--- config.mk ---
export PLATFORM = ihp-sg13g2
export DESIGN_NAME = counter_load_system
export DESIGN_NICKNAME = d
export VERILOG_FILES = /design/src/rtl/counter_ctrl_pkg.sv /design/src/rtl/counter_4bit_load_up.sv /design/src/rtl/counter_load_system.sv /design/src/rtl/counter_load_controller.sv
export SDC_FILE = /design/constraint.sdc
export NUM_CORES = 1
export LEC_CHECK = 0
export BUFFER_PORTS_ARGS = -buffer_cell sg13g2_buf_2
export CAP_MARGIN = 20
export CORE_AREA = 20 20 83 86
export DETAILED_ROUTE_END_ITERATION = 10
export DIE_AREA = 0 0 103 106
export HOLD_SLACK_MARGIN = 0.05
export PLACE_DENSITY = 0.72
export SLEW_MARGIN = 20
export SYNTH_ARGS = -nofsm -noshare
export SYNTH_HDL_FRONTEND = slang
export SYNTH_SLANG_ARGS = --single-unit
--- constraint.sdc ---
create_clock -name clock -period 3.05 [get_ports clock]
set_input_delay 0.305 -clock clock [delete_from_list [all_inputs] [get_ports clock]]
set_output_delay 0.305 -clock clock [all_outputs]
set_load 0.02 [all_outputs]
--- src/rtl/counter_ctrl_pkg.sv ---
// Shared definitions for the counter load controller and its integration wrapper.
package counter_ctrl_pkg;

   localparam int CTRL_WIDTH = 4;
   localparam int CTRL_REP_W = 4;

   typedef enum logic [1:0] {
      ST_IDLE = 2'd0,
      ST_LOAD = 2'd1,
      ST_RUN  = 2'd2,
      ST_DONE = 2'd3
   } state_e;

endpackage

--- src/rtl/counter_4bit_load_up.sv ---
// 4-bit free-running up-counter with synchronous parallel load.
module counter_4bit_load_up (
   input  logic       clk,
   input  logic       rst,
   input  logic       load,
   input  logic [3:0] data,
   output logic [3:0] count
);

   always_ff @(posedge clk or posedge rst) begin
      if (rst)       count <= '0;
      else if (load) count <= data;
      else           count <= count + 4'd1;
   end

endmodule

--- src/rtl/counter_load_system.sv ---
// Controller tied to the 4-bit counter; the counter's reset is active-high, so it is inverted here.
module counter_load_system
   import counter_ctrl_pkg::*;
(
   input  logic                  clock,
   input  logic                  reset,
   input  logic                  cfg_valid,
   output logic                  cfg_ready,
   input  logic [3:0]            cfg_preset,
   input  logic [3:0]            cfg_terminal,
   input  logic [CTRL_REP_W-1:0] cfg_repeat,
   input  logic                  abort,
   output logic                  busy,
   output logic                  done,
   output logic [CTRL_REP_W-1:0] pass_cnt,
   output logic [3:0]            count
);

   logic       load;
   logic [3:0] data;
   logic       rst_hi;

   assign rst_hi = ~reset;

   counter_load_controller #(.WIDTH(4), .REP_W(CTRL_REP_W)) u_ctrl (
      .clock        (clock),
      .reset        (reset),
      .cfg_valid    (cfg_valid),
      .cfg_ready    (cfg_ready),
      .cfg_preset   (cfg_preset),
      .cfg_terminal (cfg_terminal),
      .cfg_repeat   (cfg_repeat),
      .abort        (abort),
      .count        (count),
      .load         (load),
      .data         (data),
      .busy         (busy),
      .done         (done),
      .pass_cnt     (pass_cnt)
   );

   counter_4bit_load_up u_cnt (
      .clk   (clock),
      .rst   (rst_hi),
      .load  (load),
      .data  (data),
      .count (count)
   );

endmodule

--- src/rtl/counter_load_controller.sv ---
// Sequences preset/run passes of a loadable up-counter and pulses done after the final pass.
module counter_load_controller
   import counter_ctrl_pkg::*;
#(
   parameter int WIDTH = CTRL_WIDTH,
   parameter int REP_W = CTRL_REP_W
) (
   input  logic             clock,
   input  logic             reset,
   input  logic             cfg_valid,
   output logic             cfg_ready,
   input  logic [WIDTH-1:0] cfg_preset,
   input  logic [WIDTH-1:0] cfg_terminal,
   input  logic [REP_W-1:0] cfg_repeat,
   input  logic             abort,
   input  logic [WIDTH-1:0] count,
   output logic             load,
   output logic [WIDTH-1:0] data,
   output logic             busy,
   output logic             done,
   output logic [REP_W-1:0] pass_cnt
);

   state_e             state_q, state_d;
   logic [WIDTH-1:0]   preset_q, preset_d;
   logic [WIDTH-1:0]   term_q, term_d;
   logic [REP_W-1:0]   rep_q, rep_d;
   logic [REP_W-1:0]   pass_q, pass_d;

   always_ff @(posedge clock or negedge reset) begin
      if (!reset) begin
         state_q  <= ST_IDLE;
         preset_q <= '0;
         term_q   <= '0;
         rep_q    <= '0;
         pass_q   <= '0;
      end else begin
         state_q  <= state_d;
         preset_q <= preset_d;
         term_q   <= term_d;
         rep_q    <= rep_d;
         pass_q   <= pass_d;
      end
   end

   always_comb begin
      state_d  = state_q;
      preset_d = preset_q;
      term_d   = term_q;
      rep_d    = rep_q;
      pass_d   = pass_q;
      case (state_q)
         ST_IDLE: begin
            if (cfg_valid) begin
               preset_d = cfg_preset;
               term_d   = cfg_terminal;
               rep_d    = cfg_repeat;
               pass_d   = '0;
               state_d  = ST_LOAD;
            end
         end
         ST_LOAD: state_d = ST_RUN;
         ST_RUN: begin
            if (count == term_q) begin
               if (pass_q == rep_q) begin
                  state_d = ST_DONE;
               end else begin
                  pass_d  = pass_q + 1'b1;
                  state_d = ST_LOAD;
               end
            end
         end
         ST_DONE: state_d = ST_IDLE;
      endcase
      // abort overrides a same-cycle terminal match, so the pass index must not advance
      if (abort && state_q != ST_IDLE) begin
         state_d = ST_IDLE;
         pass_d  = pass_q;
      end
   end

   assign cfg_ready = (state_q == ST_IDLE);
   assign busy      = (state_q != ST_IDLE);
   assign load      = (state_q == ST_LOAD);
   assign done      = (state_q == ST_DONE);
   assign data      = busy ? preset_q : '0;
   assign pass_cnt  = pass_q;

endmodule

==> results of run 1 <==
==> cells by family after synthesis <==
| family | Yosys count | share of synthesized area |
|---|---|---|
| xor+xnor | 11 | 0.0864 |
| compound gates | 11 | 0.0599 |
| mux | 12 | 0.118 |
| flops | 22 | 0.583 |
| simple gates | 30 | 0.143 |
| buf+inv | 3 | 0.00981 |
==> state kept, by name (all words and copies together) (netlist names) <==
register         cells
u_cnt.count          4
u_ctrl.pass_cnt      4
u_ctrl.preset_q      4
u_ctrl.rep_q         4
u_ctrl.term_q        4
u_ctrl.state_q       2
==> cell type report <==
cell class | instances | area share
Clock inverter | 2 | 0.00500
Multi-Input combinational cell | 64 | 0.346
Inverter | 2 | 0.00500
Sequential cell | 22 | 0.495
Clock buffer | 5 | 0.0208
Timing Repair Buffer | 32 | 0.128
==> cell usage after synthesis, drive strengths merged <==
cell type	instances
o21ai	2
xor2	5
mux2	12
xnor2	6
dfrbpq	22
nor3	2
nand4	1
buf	1
nor2	5
nor2b	1
and3	1
and2	1
a21o	3
nand2b	2
nor4	3
or2	2
nand2	6
inv	2
a21oi	6
nand3	6
==> layer usage <==
metal | track usage | share of wire
Metal2 | 0.120 | 0.55
Metal3 | 0.0671 | 0.44
Metal4 | 0 | 0.015
Metal5 | 0 | 0
==> worst max-delay path by stage <==
stage                               to  depth (start not counted)           start
floorplan           u_ctrl.pass_cnt[1]                          5  u_cnt.count[0]
finish              u_ctrl.pass_cnt[3]                          5  u_cnt.count[1]
global route        u_ctrl.pass_cnt[3]                          5  u_cnt.count[1]
CTS                 u_ctrl.pass_cnt[3]                          5  u_cnt.count[1]
global placement    u_ctrl.pass_cnt[3]                          5  u_cnt.count[1]
detailed placement  u_ctrl.pass_cnt[3]                          5  u_cnt.count[1]
==> critical path, stage by stage (launching register included) <==
cell and delay (ns):
sg13g2_dfrbpq_1 0.26, sg13g2_xnor2_1 0.12, sg13g2_nand4_1 0.20, sg13g2_o21ai_1 0.25, sg13g2_nand3_1 0.12, sg13g2_a21o_1 0.13
==> power groups by stage <==
stage / combinational, mW / clock [mW] / sequential, mW
2_1_floorplan: 0.129 / 0 / 0.563
3_3_place_gp: 0.203 / 0 / 0.556
3_5_place_dp: 0.207 / 0 / 0.557
4_1_cts: 0.208 / 0.0950 / 0.552
5_1_grt: 0.227 / 0.106 / 0.561
6_report: 0.206 / 0.0917 / 0.551
==> flow_results.org, run 1 <==
** Setup path
- The worst register-to-register path ends at u_ctrl.pass_cnt[3].
- Class of the most critical setup path :: flip-flop to flip-flop
- Along the worst path, the maximum fanout reaches 5.
- Data required time of the critical path :: 3.14 ns
- Count of cells along the worst register-to-register path :: 5
- Type of element launching the critical path :: flip-flop
- The worst setup path is captured at a flip-flop.
- The startpoint identified for the worst register-to-register timing path is u_cnt.count[1].
- Across all register-to-register paths, the minimum setup slack is between 1.5 and 2 ns.
- At the worst endpoint, the arrival time is 1.27 ns.

** Timing
- After routing, the total negative slack on setup checks comes to 0 ns.
- Final Cycle Share :: 0.390
- Slew headroom :: 0.912
- Setup violations remaining at the end of the flow were counted as 0.
- The number of failing hold endpoints at the final stage is 0.
- Across the routed clock network, the largest skew measured is roughly 0.0026 ns.
- The count of final max-slew check failures is 0.
- The worst path needs 1.19 ns of the cycle, external delays included.
- Setup slack on the critical path of the routed design comes to 1.86 ns.
- Hold is met by roughly 0.23 ns.
- Pins over their fanout limit :: 0
- At the pin with the least slew margin, the transition time is 0.221 ns.
- Maximum clock frequency :: 841 MHz
- Setup repair after global routing left no endpoint under its margin.

** Synth
- A synthesized cell averages 20.8 sq um.
- Post-synth top area share :: 0.583
- The netlist uses 21 different library cells.
- For this run, the number of Yosys warnings is 1.
- The mapped netlist covers 1850 sq um.
- Main area contributors after synthesis :: sg13g2_dfrbpq_1 (58%), sg13g2_mux2_1 (12%), sg13g2_xnor2_1 (4.7%)
- Of the synthesized area, sequential elements account for 0.583.
- After synthesis the netlist holds a flip-flop and latch count of 22.
- The number of nets in the synthesized netlist is 105.
- The synthesized design spends more area on one cell type than any other, namely sg13g2_dfrbpq_1.
- Synthesis produced a netlist whose cell count is 89.

** Power and ir drop
- The share of total power dissipated in combinational logic is 0.242.
- Pwr per Cell Area :: just under 400 nW/um^2
- Pwr Total :: 0.848 mW
- Internal power comes to 0.647 mW.
- Highest ir drop seen on vdd :: about 3.4 mV
- Part of the power in registers :: 0.650
- The analysis attributes to cell leakage a power of between 100 and 150 nW.
- For this design the total switching power over the nets is 0.201 mW.
- Switching share of power :: 0.237
- Relative contribution of the clock network to total power :: 0.108

** Worst hold path
- Worst Hold Class :: input pin to flip-flop
- Hold endpoint :: u_ctrl.state_q[1]
- The worst hold path passes through 2 cells.
- Hold wc startpoint :: abort

** Place
- Setup slack at placement :: 1.89 ns
- # port buffers :: 26
- DP Area :: 2120 sq um
- Detailed Place HPWL :: 2530 um
- Routability congestion estimate :: 0.511
- Placed instance count :: 120

** Cells and area
- The area growth from synthesis to layout is 17.8%.
- In the final layout, the share of cells above drive strength 1 is 0.252.
- Registers take 1080 sq um.
- The multi-input combinational cells in the finished layout cover a total of 753 sq um.
- Most common cell after layout, fill and taps aside :: sg13g2_buf_2
- Highest-count cells in the layout ignoring fill and taps :: sg13g2_buf_2 (31), sg13g2_dfrbpq_1 (22), sg13g2_mux2_1 (12)
- Count of filler cells inserted in the layout :: between 200 and 250
- Count of inserted antenna diode cells :: 0
- Measured on the finished design, the core utilization comes to 0.577.
- Net count of the finished layout :: around 140
- Fin cells :: 127
- The finished cells cover approximately 2200 sq um.

** Drt
- Violation count after the first detailed-route iteration :: 45
- Using the TritonRoute via totals, the vias-per-cell ratio works out to 5.84.
- For this block, wires on Metal2 add up to 1740 um.
- Summed over all nets, wire length on Metal4 after detailed routing comes to 49 um.
- Once detail routing completed, the nets flagged for antenna violations numbered 0.
- After detailed routing, the total wire length is 3200 um.
- Number of vias after detailed routing :: 742
- Before antenna repair, the detailed router went through 4 iterations.
- In the routed design, unresolved DRC markers number 0.
- Final routed wire length divided by cell count :: ~25 um
- Wire segments on Metal3 add up to 1400 um in the final route.

** CTS
- Clock transition at path regs :: 0.06 ns
- Clock tree root driver cell :: sg13g2_buf_2
- Worst-Skew Late Latency :: 0.19 ns
- Number of hold buffers added after CTS :: 0
- TritonCTS built the clock tree.
- Post-CTS setup buffers :: 0
- Cts bufs inserted :: 5
- For this design, the sink count on the clock tree is 22.
- Clk buf depth :: 2
- Post-cts sizing count :: 0
- Maximum level of the CTS H-tree :: 2

** Run status
- The flow ran to the end, and the final reports show no timing, DRC or antenna violations.

** Die
- The flow inserted 0 tap cells.
- The core region is around 3800 sq um.
- Initial core utilization :: 0.490
- Pin placement for this block handled 27 I/O pins.
- Die Ht :: 106 um
- Number of core rows :: 16
- From left edge to right edge, the die measures 103 um.
- Die Area :: 10900 sq um

** Global routing
- Wire length of the first global-routing pass :: just over 5000 um
- Maximum number of pins on one net before global-route repair :: 9
- The number of global-route vias before repair was 788.
- The number of antenna violations at the first check in global routing is 0.
- Global-route total usage across every layer :: 0.0447
- Overall overflow remaining after global route :: 0

** Flow run
- Max-cap violations in this run came to 0.
(Power assumes the default switching activity.)
==> run 2: changes to the inputs <==
CORE_AREA = unset   (was 20 20 83 86)
CORE_MARGIN = 20   (was unset)
CORE_UTILIZATION = 47   (was unset)
DIE_AREA = unset   (was 0 0 103 106)
PLACE_DENSITY = 0.75   (was 0.72)
clock period = 1 ns   (was 3.05 ns; I/O delays follow)
==> run 2 against run 1 <==
  * The run now ends with negative setup slack unresolved
  * Combinational power rose to 3.7 times the previous value
  * Highest routed layer unchanged
  * Critical endpoint is now u_ctrl.pass_cnt[1]
  * Design area up 6.9%
  * Sequential power rose to 3.0 times the previous value
  * First-iteration DRC count up 13%
  * Via count up 12%
  * Global-route usage up 0.37 points
  * Critical path depth up 1
  * Wire length up 7.2%
  * Worst setup slack worse by 1.9 ns
  * Critical path type unchanged
  * Sequential cell count unchanged
  * Power rose to 3.2 times the previous value
==> flow_results.org, run 2 (synthesis gave the netlist of run 1 again) <==
** Cells and area
- Net count of the finished layout :: 158
- Count of inserted antenna diode cells :: 0
- Layout overhead on the synthesized area :: 25.9%
- Summing all multi-input logic gate instances after layout gives 757 sq um.
- In the layout the commonest cells are sg13g2_buf_2 (33), sg13g2_buf_1 (16), sg13g2_dfrbpq_1 (16).
- In the final layout, flip-flops and latches occupy 1090 sq um.
- Most common cell after layout, fill and taps aside :: sg13g2_buf_2
- Of the cells placed in the final design, the portion with a size suffix greater than 1 is 0.303.
- Count of filler cells inserted in the layout :: 176

** Power and ir drop
- VDD sags by at most 7.85 mV.
- Summed over all nets, the switching power comes to 0.647 mW.
- Of the total power, registers draw 0.612.
- Of the total power, the share spent switching nets is 0.239.
- Relative contribution of the clock network to total power :: 0.107
- Portion of total power attributed to combinational logic :: 0.281
- Pwr per Cell Area :: 1160 nW/um^2
- In this run the static leakage power is roughly 89 nW.
- Int Pwr :: 2.06 mW
- Total power for the finished layout comes to 2.71 mW.

** Setup path
- In this run the critical register-to-register path is captured at u_ctrl.pass_cnt[1].
- STA classifies the critical path endpoint as a flip-flop.
- In this run the number of cells on the critical path is 6.
- Highest net fanout along the worst path :: 4
- Launch instance of the worst register-to-register path :: u_cnt.count[3]
- The cell family contributing the most delay on the critical path is compound AO/OA/AOI/OAI gates.
- Max stage delay on crit path :: 0.20 ns
- At the worst endpoint, the required time is 1.09 ns.
- Count of cells along the worst register-to-register path :: 6
- The critical path in this run is classified as flip-flop to flip-flop.
- Setup slack of the worst register-to-register path :: -0.07 ns
- Type of element launching the critical path :: flip-flop
- CP max stage cell :: sg13g2_dfrbpq_2
- Walking the worst path, the cells encountered are xnor2_1 > nand4_1 > o21ai_1 > buf_2 > nand3_1 > a21o_1.
- Arrival @ worst endpoint :: 1.16 ns
- Buf+Inv Stages, Crit Path :: 1

** Die
- The floorplan step set the die height to just over 100 um.
- The floorplan step defined a core boundary enclosing between 3000 and 4000 sq um.
- For this floorplan the total number of well-tap instances is 0.
- Number of core rows :: 15
- Initial core utilization :: 0.523
- The die is 103 um wide.
- Die Area :: 10600 sq um
- IO Count :: 27

** Worst hold path
- Depth of the worst hold-timing path :: 2
- Worst Hold Class :: input pin to flip-flop
- For hold timing, the worst endpoint is u_ctrl.term_q[1].
- Hold wc startpoint :: cfg_terminal[1]

** Place
- Detailed Place HPWL :: 2690 um
- Setup slack at placement :: -0.0825 ns
- # port buffers :: 26
- At the end of routability-driven placement, the weighted congestion stood at 0.497.

** Timing
- At the pin with the least slew margin, the transition time is 0.241 ns.
- Unrepaired setup endpoints after global routing :: true
- In the post-route analysis, the smallest setup slack over all paths is -0.0703 ns.
- Clock skew :: ~0.0045 ns
- Sum of negative setup slack :: -0.217 ns
- Maximum clock frequency :: 934 MHz
- Number of setup violations in the final report :: 4
- The number of failing hold endpoints at the final stage came to 0.
- Max-slew violation total from the final report :: 0
- Min Clock Period, post-route :: 1.07 ns
- Measured against its own limit, the worst slew margin works out to 0.904.
- Pins over their fanout limit :: 0
- Dividing the final minimum period by the clock period gives 1.07.

** CTS
- The clock tree synthesis step divided the H-tree into 2 levels.
- Clock tree root driver cell :: sg13g2_buf_2
- CTS saw 22 sinks.
- The later pin in the worst-skew pair is clocked with a latency of approximately 0.20 ns.
- Clock transition at path regs :: 0.07 ns
- Clk buf depth :: 2
- Clock tree synthesis inserted a total of 5 buffers.
- TritonCTS built the clock tree.

** Run status
- Violations in the final reports :: negative setup slack
- The run finished, with violations left.

** Global routing
- Maximum number of pins on one net before global-route repair :: 9
- Global-route total usage across every layer :: 0.0484
- Wire length of the first global-routing pass :: 5540 um
- Overall overflow remaining after global route :: 0
- Initial antenna violation count :: 0
- The number of global-route vias before repair is 868.

** Drt
- Average via count per standard cell :: slightly below 6
- For this run, design rule violations remaining after detail routing come to 0.
- The first detailed-routing pass took 4 iterations.
- Routed length on Metal3 :: 1560 um
- Final WL :: between 3000 and 4000 um
- Number of antenna-violating nets in the routed design :: 0
- After detailed routing, the wire length on Metal2 is 1800 um.
- Routed Metal4 length :: approximately 66 um
- After detailed routing, the average wire length per cell comes to 24.1 um.
- The detailed router finished its first iteration with between 50 and 60 violations.
- The detailed router placed 830 vias in this run.

** Flow run
- Max cap viols :: 0
## run 2: cell types whose count changed in the layout (fill, tap and decap cells not counted), sizes merged
cell,before,now
dlygate4sd3,0,1
buf,37,51
## run 2: power by group through the flow
stage / clock (mW) / sequential [mW] / combinational, mW
floorplan: 0 / 1.73 / 0.395
global placement: 0 / 1.67 / 0.731
detailed placement: 0 / 1.68 / 0.745
CTS: 0.299 / 1.66 / 0.765
global route: 0.329 / 1.68 / 0.840
finish: 0.291 / 1.66 / 0.759
## run 2: through the flow
stage / instances / area (sq um) / util / hold WS (ns)
floorplan: 89 / 1860 / - / 0.153
global placement: 131 / 2230 / 0.630 / 0.227
detailed placement: 131 / 2230 / 0.630 / 0.245
CTS: 141 / 2320 / 0.655 / 0.0791
global route: 142 / 2330 / 0.658 / 0.0695
finish: 142 / 2330 / 0.658 / 0.0863
## run 2: worst reg2reg max path, stage delays in order, from the launching register on
cell,delay (ns)
sg13g2_dfrbpq_2,0.20
sg13g2_xnor2_1,0.09
sg13g2_nand4_1,0.19
sg13g2_o21ai_1,0.16
sg13g2_buf_2,0.13
sg13g2_nand3_1,0.08
sg13g2_a21o_1,0.12
## run 2: cell type report
class,instances,area share
clock inverters,2,0.00468
inverters,2,0.00468
multi-input cells,64,0.325
clock buffers,5,0.0195
flip-flops and latches,22,0.468
repair buffers,47,0.178
## run 2: metal layers
metal | vias to the layer above | share of wire | global-route usage
Metal1 | 432 | - | -
Metal2 | 384 | 0.53 | 0.124
Metal3 | 14 | 0.45 | 0.0759
Metal4 | 0 | 0.019 | 0
Metal5 | - | 0 | 0
## run 2: what timing repair did
action                                 in CTS  in global routing
setup endpoints to repair                   4                  6
hold buffers                                1                  0
endpoints found under the hold margin       1                  0
setup buffers                               2                  1
pin swaps                                   6                  2
resized for setup                           1                  1
## run 2: how the worst max path moves through the flow
| stage | from | end |
|---|---|---|
| 2_1_floorplan | u_cnt.count[0] | u_ctrl.pass_cnt[1] |
| 3_3_place_gp | u_ctrl.term_q[2] | u_ctrl.pass_cnt[1] |
| 4_1_cts | u_ctrl.term_q[1] | u_ctrl.pass_cnt[1] |
| 3_5_place_dp | u_ctrl.term_q[3] | u_ctrl.pass_cnt[3] |
| 5_1_grt | u_ctrl.term_q[0] | u_ctrl.pass_cnt[1] |
| 6_report | u_cnt.count[3] | u_ctrl.pass_cnt[1] |
==> run 3: changes to the inputs <==
CELL_PAD_IN_SITES_DETAIL_PLACEMENT = 1   (was unset)
CELL_PAD_IN_SITES_GLOBAL_PLACEMENT = 1   (was unset)
CORE_UTILIZATION = 38   (was 47)
GPL_TIMING_DRIVEN = 0   (was unset)
PLACE_DENSITY = 0.74   (was 0.75)
==> run 3 against run 2 <==
  * The flow still finishes with violations (negative setup slack)
  * Combinational power is 4.0% higher
  * Cell count is 0.70% lower
  * Wire length is 9.2% higher
  * Fmax is 3.5% lower
  * Critical path type unchanged
  * Largest power group unchanged
==> flow_results.org, run 3 (synthesis gave the netlist of run 1 again) <==
** Run status
- The flow ran to the end, but the final reports show violations.
- The final reports fail on negative setup slack.

** CTS
- Clk buf depth :: 2
- The clock reaches the later pin of the worst-skew pair after 0.20 ns.
- Counting every sink on the clock net gives 22.
- CTS tree :: built
- Clock tree root driver cell :: sg13g2_buf_2
- CTS built an H-tree with a depth of 2.
- Clock transition at path regs :: ~0.060 ns
- Cts bufs inserted :: 5

** Global routing
- Global routing usage on Metal3 :: 0.0623
- Layer carrying the most global-route usage :: Metal2
- For this run, the total global-route usage over all layers was measured as 0.0472.
- Vias in the first global route :: 922
- Overall overflow remaining after global route :: 0
- The first global-routing pass estimated 6060 um of wire.
- Maximum number of pins on one net before global-route repair :: 9
- GRT Metal4 Usage :: 0
- Metal2 layer usage reported by global route :: 0.136
- The number of antenna violations at the first check in global routing was 0.

** Worst hold path
- Depth of the worst hold-timing path :: 2
- Worst Hold Class :: input pin to flip-flop

** Timing
- Pins over their fanout limit :: 0
- Maximum clock frequency :: 902 MHz
- Final Cycle Share :: 1.11
- Min Clock Period, post-route :: 1.11 ns
- For the pin with the worst max-slew slack, the measured transition is between 0.2 and 0.25 ns.
- Setup repair after global routing could not meet its margin everywhere.
- After layout, the worst setup slack is -0.109 ns.
- Number of setup violations in the final report :: 5
- The count of final max-slew check failures came to 0.
- Clock skew on the completed layout was measured at approximately 0.0089 ns.
- Slew headroom :: 0.912
- The number of failing hold endpoints at the final stage is 0.

** Power and ir drop
- The worst-case IR drop observed on VDD is 7.74 mV.
- Pwr Total :: around 2.7 mW
- Pwr per Cell Area :: around 1200 nW/um^2
- Leakage Power :: ~130 nW

** Cells and area
- The number of antenna diodes in the final layout is 0.
- Most common cell after layout, fill and taps aside :: sg13g2_buf_2
- For this run, the post-layout net count is ~160.
- Fraction of layout instances using a drive strength above 1 :: 0.362
- Final core utilization :: 0.533
- Count of filler cells inserted in the layout :: 294
- Layout overhead on the synthesized area :: 28.1%
- Leaving out fill and tap cells, the most frequent cells in the layout are sg13g2_buf_2 (33), sg13g2_buf_1 (15), sg13g2_dfrbpq_1 (14).

** Drt
- Number of vias after detailed routing :: between 700 and 800
- The detail route stage leaves a number of antenna-violating nets equal to 0.
- Average via count per standard cell :: 5.61
- The pre-antenna-repair detailed-routing pass consisted of 4 iterations.
- For this block, the routed nets add up to 3740 um of wire.
- Final routed wire length divided by cell count :: between 20 and 30 um
- Number of remaining DRC errors :: 0
- The detailed router finished its first iteration with 44 violations.

** Flow run
- The tool flagged a number of max-cap violations equal to 0.

** Place
- In this run the tool buffered the top-level ports with 26 buffer cells.
- Detailed Place HPWL :: 2810 um
- The congestion estimate from routability-driven global placement came to 0.490.

** Die
- Number of core rows :: 17
- For this floorplan the total number of well-tap instances is 0.
- 27 I/O pins were placed.
- The die is 110 um wide.
- Initial core utilization :: 0.416
- Core footprint :: 4440 sq um
- Die Ht :: between 100 and 150 um
- The floorplan step defined a die boundary enclosing 12000 sq um.

** Setup path
- The worst setup path is launched from a flip-flop.
- Setup slack of the worst register-to-register path :: -0.11 ns
- Data required time of the critical path :: about 1.1 ns
- The worst setup path is captured at a flip-flop.
- STA puts the critical path data arrival time at 1.20 ns.
- The setup path with the least slack is of type flip-flop to flip-flop.
- Highest net fanout along the worst path :: 4
- The number of cells on the worst reg-to-reg path is 6.
==> run 3: cell count changes in the layout (fill, tap and decap cells not counted), moves of 2 or more <==
| cell | previous run | this run |
|---|---|---|
| sg13g2_nor4_1 | 3 | 1 |
| sg13g2_dfrbpq_2 | 6 | 8 |
| sg13g2_dfrbpq_1 | 16 | 14 |
| sg13g2_nor4_2 | 0 | 2 |
==> run 3: stage by stage <==
stage / worst slack, ns / hold slack [ns] / cell area, sq um / TNS, ns / cells
final: -0.109 / 0.0864 / 2370 / -0.345 / 141
after global routing: -0.165 / 0.0578 / 2370 / -0.733 / 141
after CTS: -0.0749 / 0.0759 / 2340 / -0.228 / 140
after detailed placement: -0.239 / 0.228 / 2150 / -2.61 / 122
after global placement: -0.136 / 0.225 / 2100 / -0.989 / 115
after floorplan: -0.0191 / 0.153 / 1860 / -0.0427 / 89
==> run 3: critical path, cell delays in order, from the launching register on <==
cell and delay [ns]:
sg13g2_dfrbpq_2 0.20, sg13g2_xnor2_1 0.09, sg13g2_nand4_1 0.16, sg13g2_buf_1 0.12, sg13g2_or2_2 0.18, sg13g2_nor4_1 0.14
sg13g2_a21o_1 0.10
==> run 3: area by class of cell <==
cell class	count	area (sq um)	share of cell area
Buffer	1	9.07	0.00383
Clock buffer	5	45.4	0.0192
Clock inverter	2	10.9	0.00460
Inverter	2	10.9	0.00460
Multi-Input combinational cell	64	791	0.334
Sequential cell	22	1090	0.461
Timing Repair Buffer	45	408	0.172
==> run 3: layer usage <==
layer   routed length, um  part of all wire  vias up
Metal1                  -                 -      432
Metal2               2330              0.62      355
Metal3               1400              0.37        4
Metal4                  5            0.0013        0
Metal5                  0                 0        -
==> run 3: where the power goes <==
part / internal, mW / switching [mW]
Sequential: 1.56 / 0.112
Clock: 0.106 / 0.181
Combinational: 0.413 / 0.375
Total: 2.08 / 0.668
==> run 3: repair_timing <==
action                                 CTS  global route
pin swaps                                7             3
resized for setup                       12             4
endpoints found under the hold margin    1             0
hold buffers                             1             0
setup endpoints to repair               14            14
setup buffers                           10             1
==> run 3: path summary, 6_finish.rpt <==
| kind | endpoint | from |
|---|---|---|
| worst min-delay path | u_ctrl.rep_q[2] | cfg_repeat[2] |
| min in group asynchronous | u_ctrl.state_q[0] | reset |
| max in group asynchronous | u_ctrl.pass_cnt[3] | reset |
| worst max-delay path | u_ctrl.pass_cnt[3] | u_cnt.count[3] |
| worst max register to register | u_ctrl.pass_cnt[3] | u_cnt.count[3] |
| worst min register to register | u_cnt.count[1] | u_ctrl.preset_q[1] |
